===== config.mk =====
export PLATFORM = ihp-sg13g2
export DESIGN_NAME = su_prod_accum
export DESIGN_NICKNAME = d
export VERILOG_FILES = /design/src/rtl/su_mac_pkg.sv /design/src/rtl/su_sat_add.sv /design/src/rtl/su_prod_accum.sv
export SDC_FILE = /design/constraint.sdc
export NUM_CORES = 1
export LEC_CHECK = 0
export ABC_AREA = 0
export BUFFER_PORTS_ARGS = -buffer_cell sg13g2_buf_4
export CORE_UTILIZATION = 30
export CTS_CLUSTER_DIAMETER = 30
export CTS_CLUSTER_SIZE = 5
export DETAILED_ROUTE_END_ITERATION = 10
export PLACE_DENSITY_LB_ADDON = 0.2
export SYNTH_ARGS = -nofsm -noshare
export SYNTH_HDL_FRONTEND = slang
export SYNTH_HIERARCHICAL = 1
export SYNTH_SLANG_ARGS = --single-unit

===== constraint.sdc =====
create_clock -name clk -period 3 [get_ports clk]
set_input_delay 0.3 -clock clk [delete_from_list [all_inputs] [get_ports clk]]
set_output_delay 0.3 -clock clk [all_outputs]
set_load 0.03 [all_outputs]

===== src/rtl/su_mac_pkg.sv =====
// Shared types and helpers for the signed x unsigned MAC accumulate path.
// Saturation bounds are used only when SU_ACC_SAT_EN is defined.
package su_mac_pkg;

    localparam int PROD_W = 8;

    typedef enum logic {ST_ACC, ST_OUT} su_acc_state_t;

    function automatic longint sat_max(input int w);
        return (longint'(1) << (w - 1)) - 1;
    endfunction

    function automatic longint sat_min(input int w);
        return -(longint'(1) << (w - 1));
    endfunction

endpackage


===== src/rtl/su_sat_add.sv =====
// Adds a sign-extended 8-bit product to an ACC_W accumulator.
// SU_ACC_SAT_EN selects a clamping add with a sat flag; otherwise the add wraps and sat is 0.
module su_sat_add
    import su_mac_pkg::*;
#(
    parameter int ACC_W = 16
) (
    input  logic signed [ACC_W-1:0]  acc_in,
    input  logic        [PROD_W-1:0] prod,
    output logic signed [ACC_W-1:0]  sum,
    output logic                     sat
);

    logic signed [ACC_W-1:0] prod_ext;

    assign prod_ext = {{(ACC_W-PROD_W){prod[PROD_W-1]}}, prod};

`ifdef SU_ACC_SAT_EN
    localparam logic signed [ACC_W-1:0] MAX_V = ACC_W'(sat_max(ACC_W));
    localparam logic signed [ACC_W-1:0] MIN_V = ACC_W'(sat_min(ACC_W));

    logic [ACC_W:0] wide;

    // One guard bit: overflow shows as the top two bits disagreeing.
    always_comb begin
        wide = {acc_in[ACC_W-1], acc_in} + {prod_ext[ACC_W-1], prod_ext};
        sum  = wide[ACC_W-1:0];
        sat  = 1'b0;
        if (wide[ACC_W] != wide[ACC_W-1]) begin
            sat = 1'b1;
            sum = wide[ACC_W] ? MIN_V : MAX_V;
        end
    end
`else
    assign sum = acc_in + prod_ext;
    assign sat = 1'b0;
`endif

endmodule


===== src/rtl/su_prod_accum.sv =====
// Accumulates signed 8-bit products into one ACC_W result per vector (valid/ready both sides).
// Build option SU_ACC_SAT_EN enables per-add saturation and the out_sat report.
//
//   state  | meaning
//   ST_ACC | taking beats, summing into acc_q; vector closes on in_last or MAX_TERMS
//   ST_OUT | result held on out_*, waiting for out_ready; input stalled
module su_prod_accum
    import su_mac_pkg::*;
#(
    parameter  int ACC_W     = 16,
    parameter  int MAX_TERMS = 256,
    localparam int CNT_W     = $clog2(MAX_TERMS + 1)
) (
    input  logic                    clk,
    input  logic                    rst_n,
    input  logic                    clr,
    input  logic                    in_valid,
    output logic                    in_ready,
    input  logic        [PROD_W-1:0] in_prod,
    input  logic                    in_last,
    output logic                    out_valid,
    input  logic                    out_ready,
    output logic signed [ACC_W-1:0] out_acc,
    output logic        [CNT_W-1:0] out_count,
    output logic                    out_sat
);

    su_acc_state_t           state_q, state_d;
    logic signed [ACC_W-1:0] acc_q, acc_d;
    logic        [CNT_W-1:0] cnt_q, cnt_d;
    logic                    sat_q, sat_d;
    logic signed [ACC_W-1:0] out_acc_q, out_acc_d;
    logic        [CNT_W-1:0] out_count_q, out_count_d;
    logic                    out_sat_q, out_sat_d;

    logic signed [ACC_W-1:0] add_sum;
    logic                    add_sat;
    logic        [CNT_W-1:0] cnt_inc;
    logic                    take;

    su_sat_add #(.ACC_W(ACC_W)) u_add (
        .acc_in (acc_q),
        .prod   (in_prod),
        .sum    (add_sum),
        .sat    (add_sat)
    );

    assign in_ready  = (state_q == ST_ACC) & ~clr;
    assign out_valid = (state_q == ST_OUT);
    assign take      = in_valid & in_ready;
    assign cnt_inc   = cnt_q + CNT_W'(1);

    assign out_acc   = out_acc_q;
    assign out_count = out_count_q;
    assign out_sat   = out_sat_q;

    always_comb begin
        state_d     = state_q;
        acc_d       = acc_q;
        cnt_d       = cnt_q;
        sat_d       = sat_q;
        out_acc_d   = out_acc_q;
        out_count_d = out_count_q;
        out_sat_d   = out_sat_q;
        case (state_q)
            ST_ACC: begin
                if (clr) begin
                    acc_d = '0;
                    cnt_d = '0;
                    sat_d = 1'b0;
                end else if (take) begin
                    acc_d = add_sum;
                    cnt_d = cnt_inc;
                    sat_d = sat_q | add_sat;
                    // Output registers load only here, so they keep showing the last result in ST_ACC.
                    if (in_last || (cnt_inc == CNT_W'(MAX_TERMS))) begin
                        out_acc_d   = add_sum;
                        out_count_d = cnt_inc;
                        out_sat_d   = sat_q | add_sat;
                        state_d     = ST_OUT;
                    end
                end
            end
            ST_OUT: begin
                if (out_ready) begin
                    acc_d   = '0;
                    cnt_d   = '0;
                    sat_d   = 1'b0;
                    state_d = ST_ACC;
                end
            end
            default: state_d = ST_ACC;
        endcase
    end

    always_ff @(posedge clk or negedge rst_n) begin
        if (!rst_n) begin
            state_q     <= ST_ACC;
            acc_q       <= '0;
            cnt_q       <= '0;
            sat_q       <= 1'b0;
            out_acc_q   <= '0;
            out_count_q <= '0;
            out_sat_q   <= 1'b0;
        end else begin
            state_q     <= state_d;
            acc_q       <= acc_d;
            cnt_q       <= cnt_d;
            sat_q       <= sat_d;
            out_acc_q   <= out_acc_d;
            out_count_q <= out_count_d;
            out_sat_q   <= out_sat_d;
        end
    end

endmodule


# Word-level counts from Yosys, hierarchy flattened
# Index checks and enable logic that the tools add are counted.
dict set report totals {
  ff_bits 53
  in_bits 14
  word_cells 37
}
dict set report classes {
  n_addsub 2
  eq_ne 4
  muxes 16
  bitwise 4
  n_reduce_logical 4
}
# cell count
set ops {}
lappend ops {{16-bit two-way mux} 3}
lappend ops {{16-bit case mux with 2 select lines} 1}
lappend ops {{9-bit two-way mux} 3}
lappend ops {{9-bit case mux with 2 select lines} 1}
lappend ops {{16-bit by 8-bit adder with 16-bit output} 1}
lappend ops {{9-bit by 1-bit adder with 9-bit output (second input constant)} 1}
lappend ops {{9-bit equality test (second input constant)} 1}
lappend ops {{1-bit two-way mux} 6}
lappend ops {{2-bit inequality test (second input constant)} 2}
lappend ops {{1-bit case mux with 2 select lines} 2}
lappend ops {{2-bit AND reduction} 2}
lappend ops {{4-bit AND reduction} 1}
lappend ops {{3-bit inequality test (second input constant)} 1}
lappend ops {{1-bit AND} 2}
lappend ops {{1-bit inverter} 2}
lappend ops {{1-bit logical OR} 1}

# Logic depth before layout (Yosys ltp)
# Gate-level depths: netlist (run 1).
dict set report logic_depth {
  word_depth 7
  ltp_mapped 9
}

# By module
# The synthesis (run 1) kept the hierarchy.
# module instances cells_each area_each_um2 seq_area_each_um2
set by_module_without_submodules {}
lappend by_module_without_submodules {su_prod_accum 1 185 4147.1 2596.4}
lappend by_module_without_submodules {su_sat_add 1 102 1130.3 0.0}

# Least setup slack after synthesis (run 1)
# Ideal clock, no wire load.
dict set report synth_path {
  path_type {in2reg}
  startpoint {input in_prod[4]}
  endpoint {register out_acc_q[15], in the netlist out_acc[15]}
  t_arrival_ns 1.347
  required_ns 2.881
  path_slack_ns 1.533
  path_stages 7
  path_buffers 1
  path_cell_list {a221oi_1 a221oi_1 buf_4 or4_1 a221oi_1 xor2_1 mux2_1}
}
dict set report synth_between {
  elab_chain_cells 1
}
# item line_no
set synth_rtl {}
lappend synth_rtl {{start, declared} su_prod_accum.sv:19} ;# input logic [PROD_W-1:0] in_prod,
lappend synth_rtl {{16-bit by 8-bit adder with 16-bit output} su_sat_add.sv:35} ;# assign sum = acc_in + prod_ext;
lappend synth_rtl {{via add_sum[15]} su_prod_accum.sv:36} ;# logic signed [ACC_W-1:0] add_sum;
lappend synth_rtl {{end signal, assigned} su_prod_accum.sv:110} ;# out_acc_q <= out_acc_d;
lappend synth_rtl {{end, declared} su_prod_accum.sv:32} ;# logic signed [ACC_W-1:0] out_acc_q, out_acc_d;
# The timed path passes the listed nets, and every way through them passes these cells.
# A chain may end at the register's enable or synchronous reset.

# Worst setup path in the final report (run 1)
dict set report layout_path {
  startpoint {register acc_q[3]}
  endpoint {register acc_q[15]}
}
dict set report layout_between {
  elab_chain_cells 4
}
# item line_no
set layout_rtl {}
lappend layout_rtl {{start, declared} su_prod_accum.sv:29} ;# logic signed [ACC_W-1:0] acc_q, acc_d;
lappend layout_rtl {{start signal, assigned} su_prod_accum.sv:99} ;# acc_q <= '0;
lappend layout_rtl {{start signal, assigned} su_prod_accum.sv:107} ;# acc_q <= acc_d;
lappend layout_rtl {{16-bit by 8-bit adder with 16-bit output} su_sat_add.sv:35}
lappend layout_rtl {{via add_sum[15]} su_prod_accum.sv:36}
lappend layout_rtl {{16-bit two-way mux} su_prod_accum.sv:71} ;# end else if (take) begin
lappend layout_rtl {{16-bit two-way mux} su_prod_accum.sv:67} ;# if (clr) begin
lappend layout_rtl {{16-bit case mux with 2 select lines} su_prod_accum.sv:65} ;# case (state_q)
# The timed path passes the listed nets, and every way through them passes these cells. The select of a mux whose other input is x is not followed.

==> results of run 1 <==
Yosys cell counts (3+ instances only):
cell type and instances:
a21o_1 11, a21oi_1 6, a221oi_1 5, a22oi_1 19
and2_1 3, and4_1 3, buf_1 7, buf_4 3
dfrbpq_1 53, inv_1 25, mux2_1 27, nand2_1 14
nand3_1 4, nand4_1 7, nor2_1 10, nor2b_1 3
nor3_1 7, nor4_1 5, o21ai_1 21, or2_1 6
or3_2 3, xnor2_1 19, xor2_1 11
flip-flops by register name, summed over array words and instances, names as in the netlist:
register   flops
acc_q         16
cnt_q          9
out_valid      1
out_acc       16
sat_q          1
out_count      9
out_sat        1
per-layer routing:
metal | share of wire | routed length (um) | up-vias | GRT usage
Metal1 | - | - | 1171 | -
Metal3 | 0.47 | 4430 | 12 | 0.0795
Metal5 | 0 | 0 | - | 0
Metal2 | 0.53 | 4980 | 1004 | 0.119
Metal4 | 0.0052 | 49 | 0 | 0
stage by stage:
stage	util	power [uW]	std cells	setup WS, ns
after floorplan	-	1490	287	1.53
after global placement	0.343	1700	336	1.28
after detailed placement	0.343	1700	336	1.24
after CTS	0.352	1980	348	1.29
after global routing	0.352	2050	348	1.16
final	0.352	1950	348	1.35
critical path: cells and delay by family, from the launching register on:
family,cells,cell delay (ns)
AO/OA/AOI/OAI,4,0.60
XOR/XNOR,1,0.17
buffers and inverters,2,0.21
flip-flops,1,0.24
AND/OR/NAND/NOR,2,0.32
worst max path at each step:
stage | start | to | slack (ns) | cells past startpoint
2_1_floorplan | in_prod[4] | out_acc[15] | 1.53 | 7
3_3_place_gp | in_prod[3] | acc_q[15] | 1.28 | 10
3_5_place_dp | in_prod[3] | acc_q[15] | 1.24 | 10
4_1_cts | cnt_q[1] | out_count[1] | 1.29 | 5
5_1_grt | acc_q[3] | acc_q[15] | 1.16 | 9
6_report | acc_q[3] | acc_q[15] | 1.35 | 9
cell families (layout without fill, tap and decap cells):
| family | after synthesis | count (layout) | share of synthesized area |
|---|---|---|---|
| AOI/OAI and AO/OA | 62 | 62 | 0.126 |
| xor gates and xnor gates | 30 | 30 | 0.0825 |
| buffers and inverters | 38 | 99 | 0.0653 |
| DFF | 53 | 53 | 0.492 |
| muxes | 27 | 27 | 0.0928 |
| other | 1 | 1 | 0.00138 |
| and+or+nand+nor | 76 | 76 | 0.140 |
power groups by stage:
stage	Clock, uW	Combinational (uW)	Sequential [uW]
finish	277	479	1200
global route	314	527	1210
CTS	289	489	1200
detailed placement	0	489	1210
global placement	0	487	1210
floorplan	0	202	1290
layout make-up:
| cell class | instances | area share |
|---|---|---|
| clock buffer | 9 | 0.0219 |
| inverter | 25 | 0.0228 |
| timing repair buffer | 62 | 0.125 |
| sequential | 53 | 0.435 |
| tie | 1 | 0.00122 |
| multi-input combinational | 195 | 0.391 |
| clock inverter | 3 | 0.00274 |
==> flow_summary.json, run 1 <==
{
  "outcome": "completed",
  "root_buffer": "buf_4",
  "area_growth_pct": 13.0,
  "synthesis.nets": 301,
  "synth.distinct_cells": 34,
  "cts_tree": "built",
  "vias": 2187,
  "synth_seq_cells": 53,
  "start_util": 0.311,
  "seq_area_mm2": 0.00260,
  "avgSynthCellArea_um2": 18.4,
  "finalSetupViolCount": 0,
  "crit_path_max_incr_delay_ns": 0.24,
  "path_clk_slew_ns": 0.06,
  "port_buffers": 41,
  "period_minus_slack_ns": 1.65,
  "post_drt_wl_per_cell_um": 27.2,
  "drtPass1Iterations": 4,
  "htreeDepth": 3,
  "synth.top_cell.area_share": 0.492,
  "worstSetupEndpointType": "register",
  "sw_frac_of_total": 0.242,
  "power.leakage_uw": 0.712,
  "die_y_um": 168,
  "switchingPower_uw": 472,
  "antennaDiodeCount": 0,
  "slew_headroom": 0.828,
  "cpMostUsedCell": "a221oi_1",
  "design_area_mm2": 0.00596,
  "internal-power_uw": 1480,
  "slowest_stage": "dfrbpq_1",
  "dp_hpwl_um": 7270,
  "pin_count": 42,
  "ctsResizeCount": 0,
  "grt_pass1_vias": 2374,
  "fp.dieW_um": 168,
  "arrival_ns": 1.78,
  "drv_fanout": 0,
  "drc": 0,
  "rsz0062_at_grt": "no",
  "cp_cell_sequence": "and2_1, a221oi_1, a221oi_1, buf_1, or4_1, a221oi_1, xor2_1, a22oi_1, inv_1",
  "synth_cells": 287,
  "p_per_area_mw_per_mm2": 327,
  "holdBufCountCts": 0,
  "post-route-period-util": 0.551,
  "grt_start_max_net_pins": 9,
  "p_comb_frac": 0.245,
  "ys.flop_type": "dfrbpq_1",
  "antenna_found_initial": 0,
  "rows": 34,
  "gr-total-overflow": 0,
  "cts_max_path_buffers": 2,
  "layout_common_cells": "dfrbpq_1 (53), buf_4 (50), inv_1 (28)",
  "setup_tns_ns": 0,
  "start_kind": "register",
  "seq_power_share": 0.613,
  "fillers": 1113,
  "grt_pass1_wl_um": 15500,
  "ir_worst_vdd_mv": 2.51,
  "slew_viol_final": 0,
  "yosysWarnings": 4,
  "postCtsSetupBuffers": 0,
  "ant_nets": 0,
  "clockPowerShare": 0.142,
  "drtIter0Drc": 142,
  "r2r-end": "acc_q[15]",
  "r2r_cells": 9,
  "multi_input_area_mm2": 0.00233,
  "hold_path.class": "input port to asynchronous set/reset pin",
  "place.gp.congestion": 0.480,
  "core-area_mm2": 0.0170,
  "holdWs_ns": 0.272,
  "ys_seq_area_frac": 0.492,
  "path_max_fanout": 8,
  "grt_usage": 0.0485,
  "clkSinkCount": 53,
  "netlist.top_cell.by_area": "dfrbpq_1",
  "criticalPathCategory": "register to register",
  "mostFrequentLayoutCell": "dfrbpq_1",
  "reg2reg_slack_ns": 1.35,
  "place_area_mm2": 0.00582,
  "netlist_area_mm2": 0.00528,
  "required_ns": 3.13,
  "routed_via_density": 6.28,
  "skew_ns": 0.00959,
  "wl_um": 9450,
  "cts_buffers": 9,
  "nets": 361,
  "yosys-top-cells-area": "dfrbpq_1 (49%), mux2_1 (9.3%), xnor2_1 (5.2%)",
  "tapCellCount": 0,
  "drive_gt1_frac": 0.161,
  "drv_cap": 0,
  "hold_violations": 0,
  "die_area_mm2": 0.0281,
  "max_clock_freq_mhz": 605,
  "r2r-start": "acc_q[3]",
  "worstMarginPinSlew_ns": 0.432,
  "clk_latency_ns": 0.24
}
Power figures use the tool's default switching activity.
==> inputs of run 2 (changes only) <==
==> constraint.sdc (replaced) <==
create_clock -name clk -period 1.5 [get_ports clk]
set_input_delay 0.15 -clock clk [delete_from_list [all_inputs] [get_ports clk]]
set_output_delay 0.15 -clock clk [all_outputs]
set_load 0.03 [all_outputs]
==> run 2 against run 1 <==
- the flow now finishes with violations (negative setup slack)
- hold slack got worse by 0.17 ns
- sequential cell count stayed put
- global-route usage up 0.21 points
- setup slack got worse by 1.4 ns
- core utilization grew 1.6 points
- combinational power increased by 120%
- clock power increased by 99%
- die area is the same
- first-iteration DRC count down 26%
- sequential power grew 98%
- clock-buffer cell count is the same
- largest power group unchanged
- highest routed layer unchanged
==> flow_summary.json, run 2 (same netlist as run 1, synthesis figures left out) <==
{
  "mostFrequentLayoutCell": "buf_4",
  "cts_tree": "built",
  "finalSetupViolCount": 1,
  "wl_metal2_um": 5090,
  "nets": 392,
  "drc": 0,
  "worstMarginPinSlew_ns": 0.278,
  "worstSetupEndpointType": "register",
  "reg2reg_slack_ns": -0.004,
  "r2r_cells": 9,
  "antenna_found_initial": 0,
  "setup_ws_ns": -0.00403,
  "outcome": "complete, but fails checks",
  "arrival_ns": 1.62,
  "crit_start": "acc_q[1]",
  "pin_count": 42,
  "place_area_mm2": 0.00599,
  "rows": 34,
  "core-area_mm2": 0.0170,
  "post_drt_wl_per_cell_um": 26.1,
  "drv_fanout": 0,
  "grt_pass1_vias": 2516,
  "r2r-start": "acc_q[1]",
  "criticalPathCategory": "register to register",
  "post-route-period-util": 1.00,
  "clk_latency_ns": 0.24,
  "ir_worst_vdd_mv": 4.50,
  "routed_via_density": 6.16,
  "p_per_area_mw_per_mm2": 634,
  "path_clk_slew_ns": 0.05,
  "gr-total-overflow": 0,
  "drive_gt1_frac": 0.190,
  "port_buffers": 41,
  "design_area_mm2": 0.00624,
  "antennaDiodeCount": 0,
  "hold_path.class": "input port to asynchronous set/reset pin",
  "tapCellCount": 0,
  "grt_start_max_net_pins": 9,
  "vias": 2336,
  "die_area_mm2": 0.0281,
  "start_kind": "register",
  "htreeDepth": 3,
  "die_y_um": 168,
  "slew_viol_final": 0,
  "drv_cap": 0,
  "rsz0062_at_grt": "yes",
  "hold_violations": 0,
  "fp.dieW_um": 168,
  "grt_pass1_wl_um": 16200,
  "period_minus_slack_ns": 1.50,
  "r2r-end": "acc_q[13]",
  "cts_buffers": 9,
  "metal3_length_um": 4650,
  "root_buffer": "buf_4",
  "wl_um": 9910,
  "slew_headroom": 0.889,
  "ant_nets": 0,
  "start_util": 0.311,
  "fillers": 1096,
  "max_clock_freq_mhz": 665,
  "layout_common_cells": "buf_4 (50), dfrbpq_1 (49), buf_1 (45)",
  "violations": "negative setup slack",
  "place.gp.congestion": 0.480,
  "drtIter0Drc": 105,
  "cts_max_path_buffers": 2,
  "dp_hpwl_um": 7560,
  "utilization": 0.368,
  "clkSinkCount": 53,
  "area_growth_pct": 18.3,
  "power.leakage_uw": 0.700,
  "wl_metal4_um": 168,
  "path_max_fanout": 4,
  "drtPass1Iterations": 4,
  "holdWs_ns": 0.107,
  "required_ns": 1.62,
  "skew_ns": 0.00663,
  "grt_usage": 0.0506
}
-- run 2: cell types whose count changed in the layout (fill, tap and decap cells not counted), moves of 2 or more --
cell	change
buf_1	+24
buf_2	+7
dfrbpq_1	-4
dfrbpq_2	+4
nor4_1	-2
nor4_2	+2
-- run 2: metal layers --
metal | global-route usage | up-vias | share of wire
Metal3 | 0.0841 | 41 | 0.47
Metal1 | - | 1235 | -
Metal5 | 0 | - | 0
Metal4 | 0 | 0 | 0.017
Metal2 | 0.122 | 1060 | 0.51
-- run 2: stage by stage --
step,worst slack (ns),instances,setup TNS (ns),power [uW]
after floorplan,0.0973,287,0,2990
after global placement,-0.0223,359,-0.0564,3430
after detailed placement,-0.0587,359,-0.280,3430
after CTS,0.00975,373,0,3980
after global routing,-0.123,379,-1.43,4150
final,-0.00403,379,-0.00403,3960
-- run 2: critical path, cell delays in order (launching register included) --
cell	delay, ns
dfrbpq_2	0.21
a22oi_1	0.07
or3_1	0.18
a221oi_1	0.24
o21ai_1	0.20
buf_1	0.11
o21ai_1	0.11
xnor2_1	0.13
a22oi_1	0.09
inv_1	0.04
-- run 2: layout make-up --
class / count / area, um^2 / share of cell area
Clock inverter: 3 / 16.3 / 0.00262
Clock buffer: 9 / 131 / 0.0209
Sequential cell: 53 / 2600 / 0.417
Inverter: 25 / 136 / 0.0218
Multi-Input combinational cell: 195 / 2360 / 0.378
Tie cell: 1 / 7.26 / 0.00116
Timing Repair Buffer: 93 / 985 / 0.158
-- run 2: worst max-delay path by stage --
stage | end | slack, ns
floorplan | out_acc[15] | 0.1
global placement | acc_q[11] | -0.02
detailed placement | acc_q[11] | -0.06
CTS | acc_q[15] | 0.01
global route | acc_q[13] | -0.12
finish | acc_q[13] | -0.004
-- run 2: timing repair --
item,in CTS,in global routing
cloned,0,0
setup buffers,2,6
pin swaps,3,16
hold buffers,0,0
endpoints found under the setup margin,13,18
gates resized for setup,0,13
-- run 2: power breakdown --
group	total (uW)	switching [uW]	internal (uW)
Combinational	1030	527	500
Clock	550	321	228
Sequential	2380	112	2270
Total	3960	960	2990
==> inputs of run 3 (changes only) <==
--- a/config.mk
+++ b/config.mk
@@ -7,7 +7,7 @@
 export LEC_CHECK = 0
 export ABC_AREA = 0
 export BUFFER_PORTS_ARGS = -buffer_cell sg13g2_buf_4
-export CORE_UTILIZATION = 30
+export CORE_UTILIZATION = 52
 export CTS_CLUSTER_DIAMETER = 30
 export CTS_CLUSTER_SIZE = 5
 export DETAILED_ROUTE_END_ITERATION = 10
==> run 3 against run 2 <==
- the run now ends clean
- clock power fell by 3.6%
- sequential cell count is the same
- clock skew is 0.0037 ns higher
- largest cell class unchanged
==> flow_summary.json, run 3 (same netlist as run 1, synthesis figures left out) <==
{
  "core-area_mm2": 0.00986,
  "slew_headroom": 0.882,
  "area_growth_pct": 19.3,
  "period_minus_slack_ns": 1.45,
  "seq_power_share": 0.605,
  "skew_ns": 0.0103,
  "htreeDepth": 3,
  "mostFrequentLayoutCell": "buf_4",
  "utilization": 0.639,
  "cts_tree": "built",
  "ant_nets": 0,
  "worstSetupEndpointType": "register",
  "routed_via_density": 6.21,
  "nets": 397,
  "cts_max_path_buffers": 2,
  "root_buffer": "buf_4",
  "drtIter0Drc": 176,
  "crit_family": "simple AND/OR/NAND/NOR gates",
  "place.gp.congestion": 0.473,
  "dp_hpwl_um": 7010,
  "max_clock_freq_mhz": 692,
  "design_area_mm2": 0.00630,
  "wl_metal4_um": 248,
  "outcome": "completed",
  "antenna_found_initial": 0,
  "antennaDiodeCount": 0,
  "top_layer_used": "Metal4",
  "cts_buffers": 9,
  "cp.depth": 8,
  "cp_cell_sequence": "nor4_2, nor2b_2, nand3b_1, or4_1, a221oi_1, xor2_1, a22oi_1, inv_1",
  "drv_cap": 0,
  "grt_pass1_vias": 2489,
  "switchingPower_uw": 940,
  "slew_viol_final": 0,
  "port_buffers": 41,
  "place_area_mm2": 0.00598,
  "worstMarginPinSlew_ns": 0.296,
  "drc": 0,
  "crit_buf_inv": 1,
  "clockPowerShare": 0.134,
  "post_drt_wl_per_cell_um": 23.8,
  "finalSetupViolCount": 0,
  "post-route-period-util": 0.964,
  "rows": 26,
  "crit_path_max_incr_delay_ns": 0.22,
  "grt_usage": 0.0694,
  "power.leakage_uw": 0.259,
  "wl_metal2_um": 4810,
  "required_ns": 1.62,
  "clkSinkCount": 53,
  "arrival_ns": 1.56,
  "criticalPathCategory": "register to register",
  "drv_fanout": 0,
  "ir_worst_vdd_mv": 8.23,
  "grt_pass1_wl_um": 14600,
  "metal3_length_um": 4080,
  "hold_violations": 0,
  "fp.dieW_um": 136,
  "r2r_cells": 8,
  "path_max_fanout": 2,
  "layout_common_cells": "buf_4 (51), buf_1 (47), dfrbpq_1 (44)",
  "tapCellCount": 0,
  "die_area_mm2": 0.0184,
  "clk_latency_ns": 0.24,
  "path_clk_slew_ns": 0.06,
  "gr-total-overflow": 0,
  "slowest_stage": "or4_1",
  "wl_um": 9140,
  "drive_gt1_frac": 0.206,
  "internal-power_uw": 3010,
  "start_kind": "register",
  "die_y_um": 136,
  "grt_start_max_net_pins": 9,
  "rsz0062_at_grt": "yes",
  "p_comb_frac": 0.261,
  "start_util": 0.535,
  "sw_frac_of_total": 0.238,
  "drtPass1Iterations": 4,
  "pin_count": 42,
  "vias": 2384,
  "p_per_area_mw_per_mm2": 628,
  "hold_path.class": "input port to asynchronous set/reset pin"
}
## run 3: cell count changes in the layout (fill, tap and decap cells not counted), moves of 2 or more
cell      before  now
dfrbpq_1      49   44
dfrbpq_2       4    9
buf_1         45   47
buf_2          7    9
## run 3: stage by stage
| step | std cells | hold slack [ns] | setup TNS, ns | total power, uW | setup slack, ns |
|---|---|---|---|---|---|
| after global placement | 358 | 0.292 | -0.0383 | 3390 | -0.0180 |
| after CTS | 370 | 0.106 | 0 | 3940 | 0.00383 |
| after detailed placement | 358 | 0.297 | -0.0182 | 3420 | -0.0118 |
| after floorplan | 287 | 0.247 | 0 | 2990 | 0.0973 |
| after global routing | 384 | 0.0895 | -0.129 | 4120 | -0.0503 |
| final | 384 | 0.114 | 0 | 3950 | 0.0546 |
## run 3: final timing paths
| check | startpoint | endpoint | slack [ns] |
|---|---|---|---|
| hold reg to reg | sat_q | sat_q | 0.31 |
| hold / removal | rst_n | out_acc[1] | 0.11 |
| min in group clk | in_last | out_count[8] | 0.14 |
| setup reg to reg | acc_q[7] | acc_q[15] | 0.05 |
| setup / recovery | acc_q[7] | acc_q[15] | 0.05 |
| max in group asynchronous | rst_n | out_count[3] | 0.91 |
## run 3: layout make-up
cell class                      count  area (um^2)
Clock buffer                        9          131
Clock inverter                      3         16.3
Fill cell                         504         3560
Inverter                           25          136
Multi-Input combinational cell    195         2360
Sequential cell                    53         2610
Tie cell                            1         7.26
Timing Repair Buffer               98         1030
## run 3: power groups by stage
stage / clock network [uW] / logic, uW / registers, uW
finish: 530 / 1030 / 2390
global placement: 0 / 988 / 2410
global route: 597 / 1110 / 2420
CTS: 543 / 1000 / 2390
floorplan: 0 / 404 / 2580
detailed placement: 0 / 1000 / 2410
## run 3: routing by layer
metal   up-vias  GRT usage
Metal1     1251          -
Metal2     1088      0.173
Metal3       45      0.112
Metal4        0          0
Metal5        -          0
## run 3: timing repair
item                       4_1_cts  5_1_grt
gates resized for setup          0       18
hold buffers                     0        0
setup endpoints to repair        2       14
setup buffers                    0       14
pin swaps                        1       12
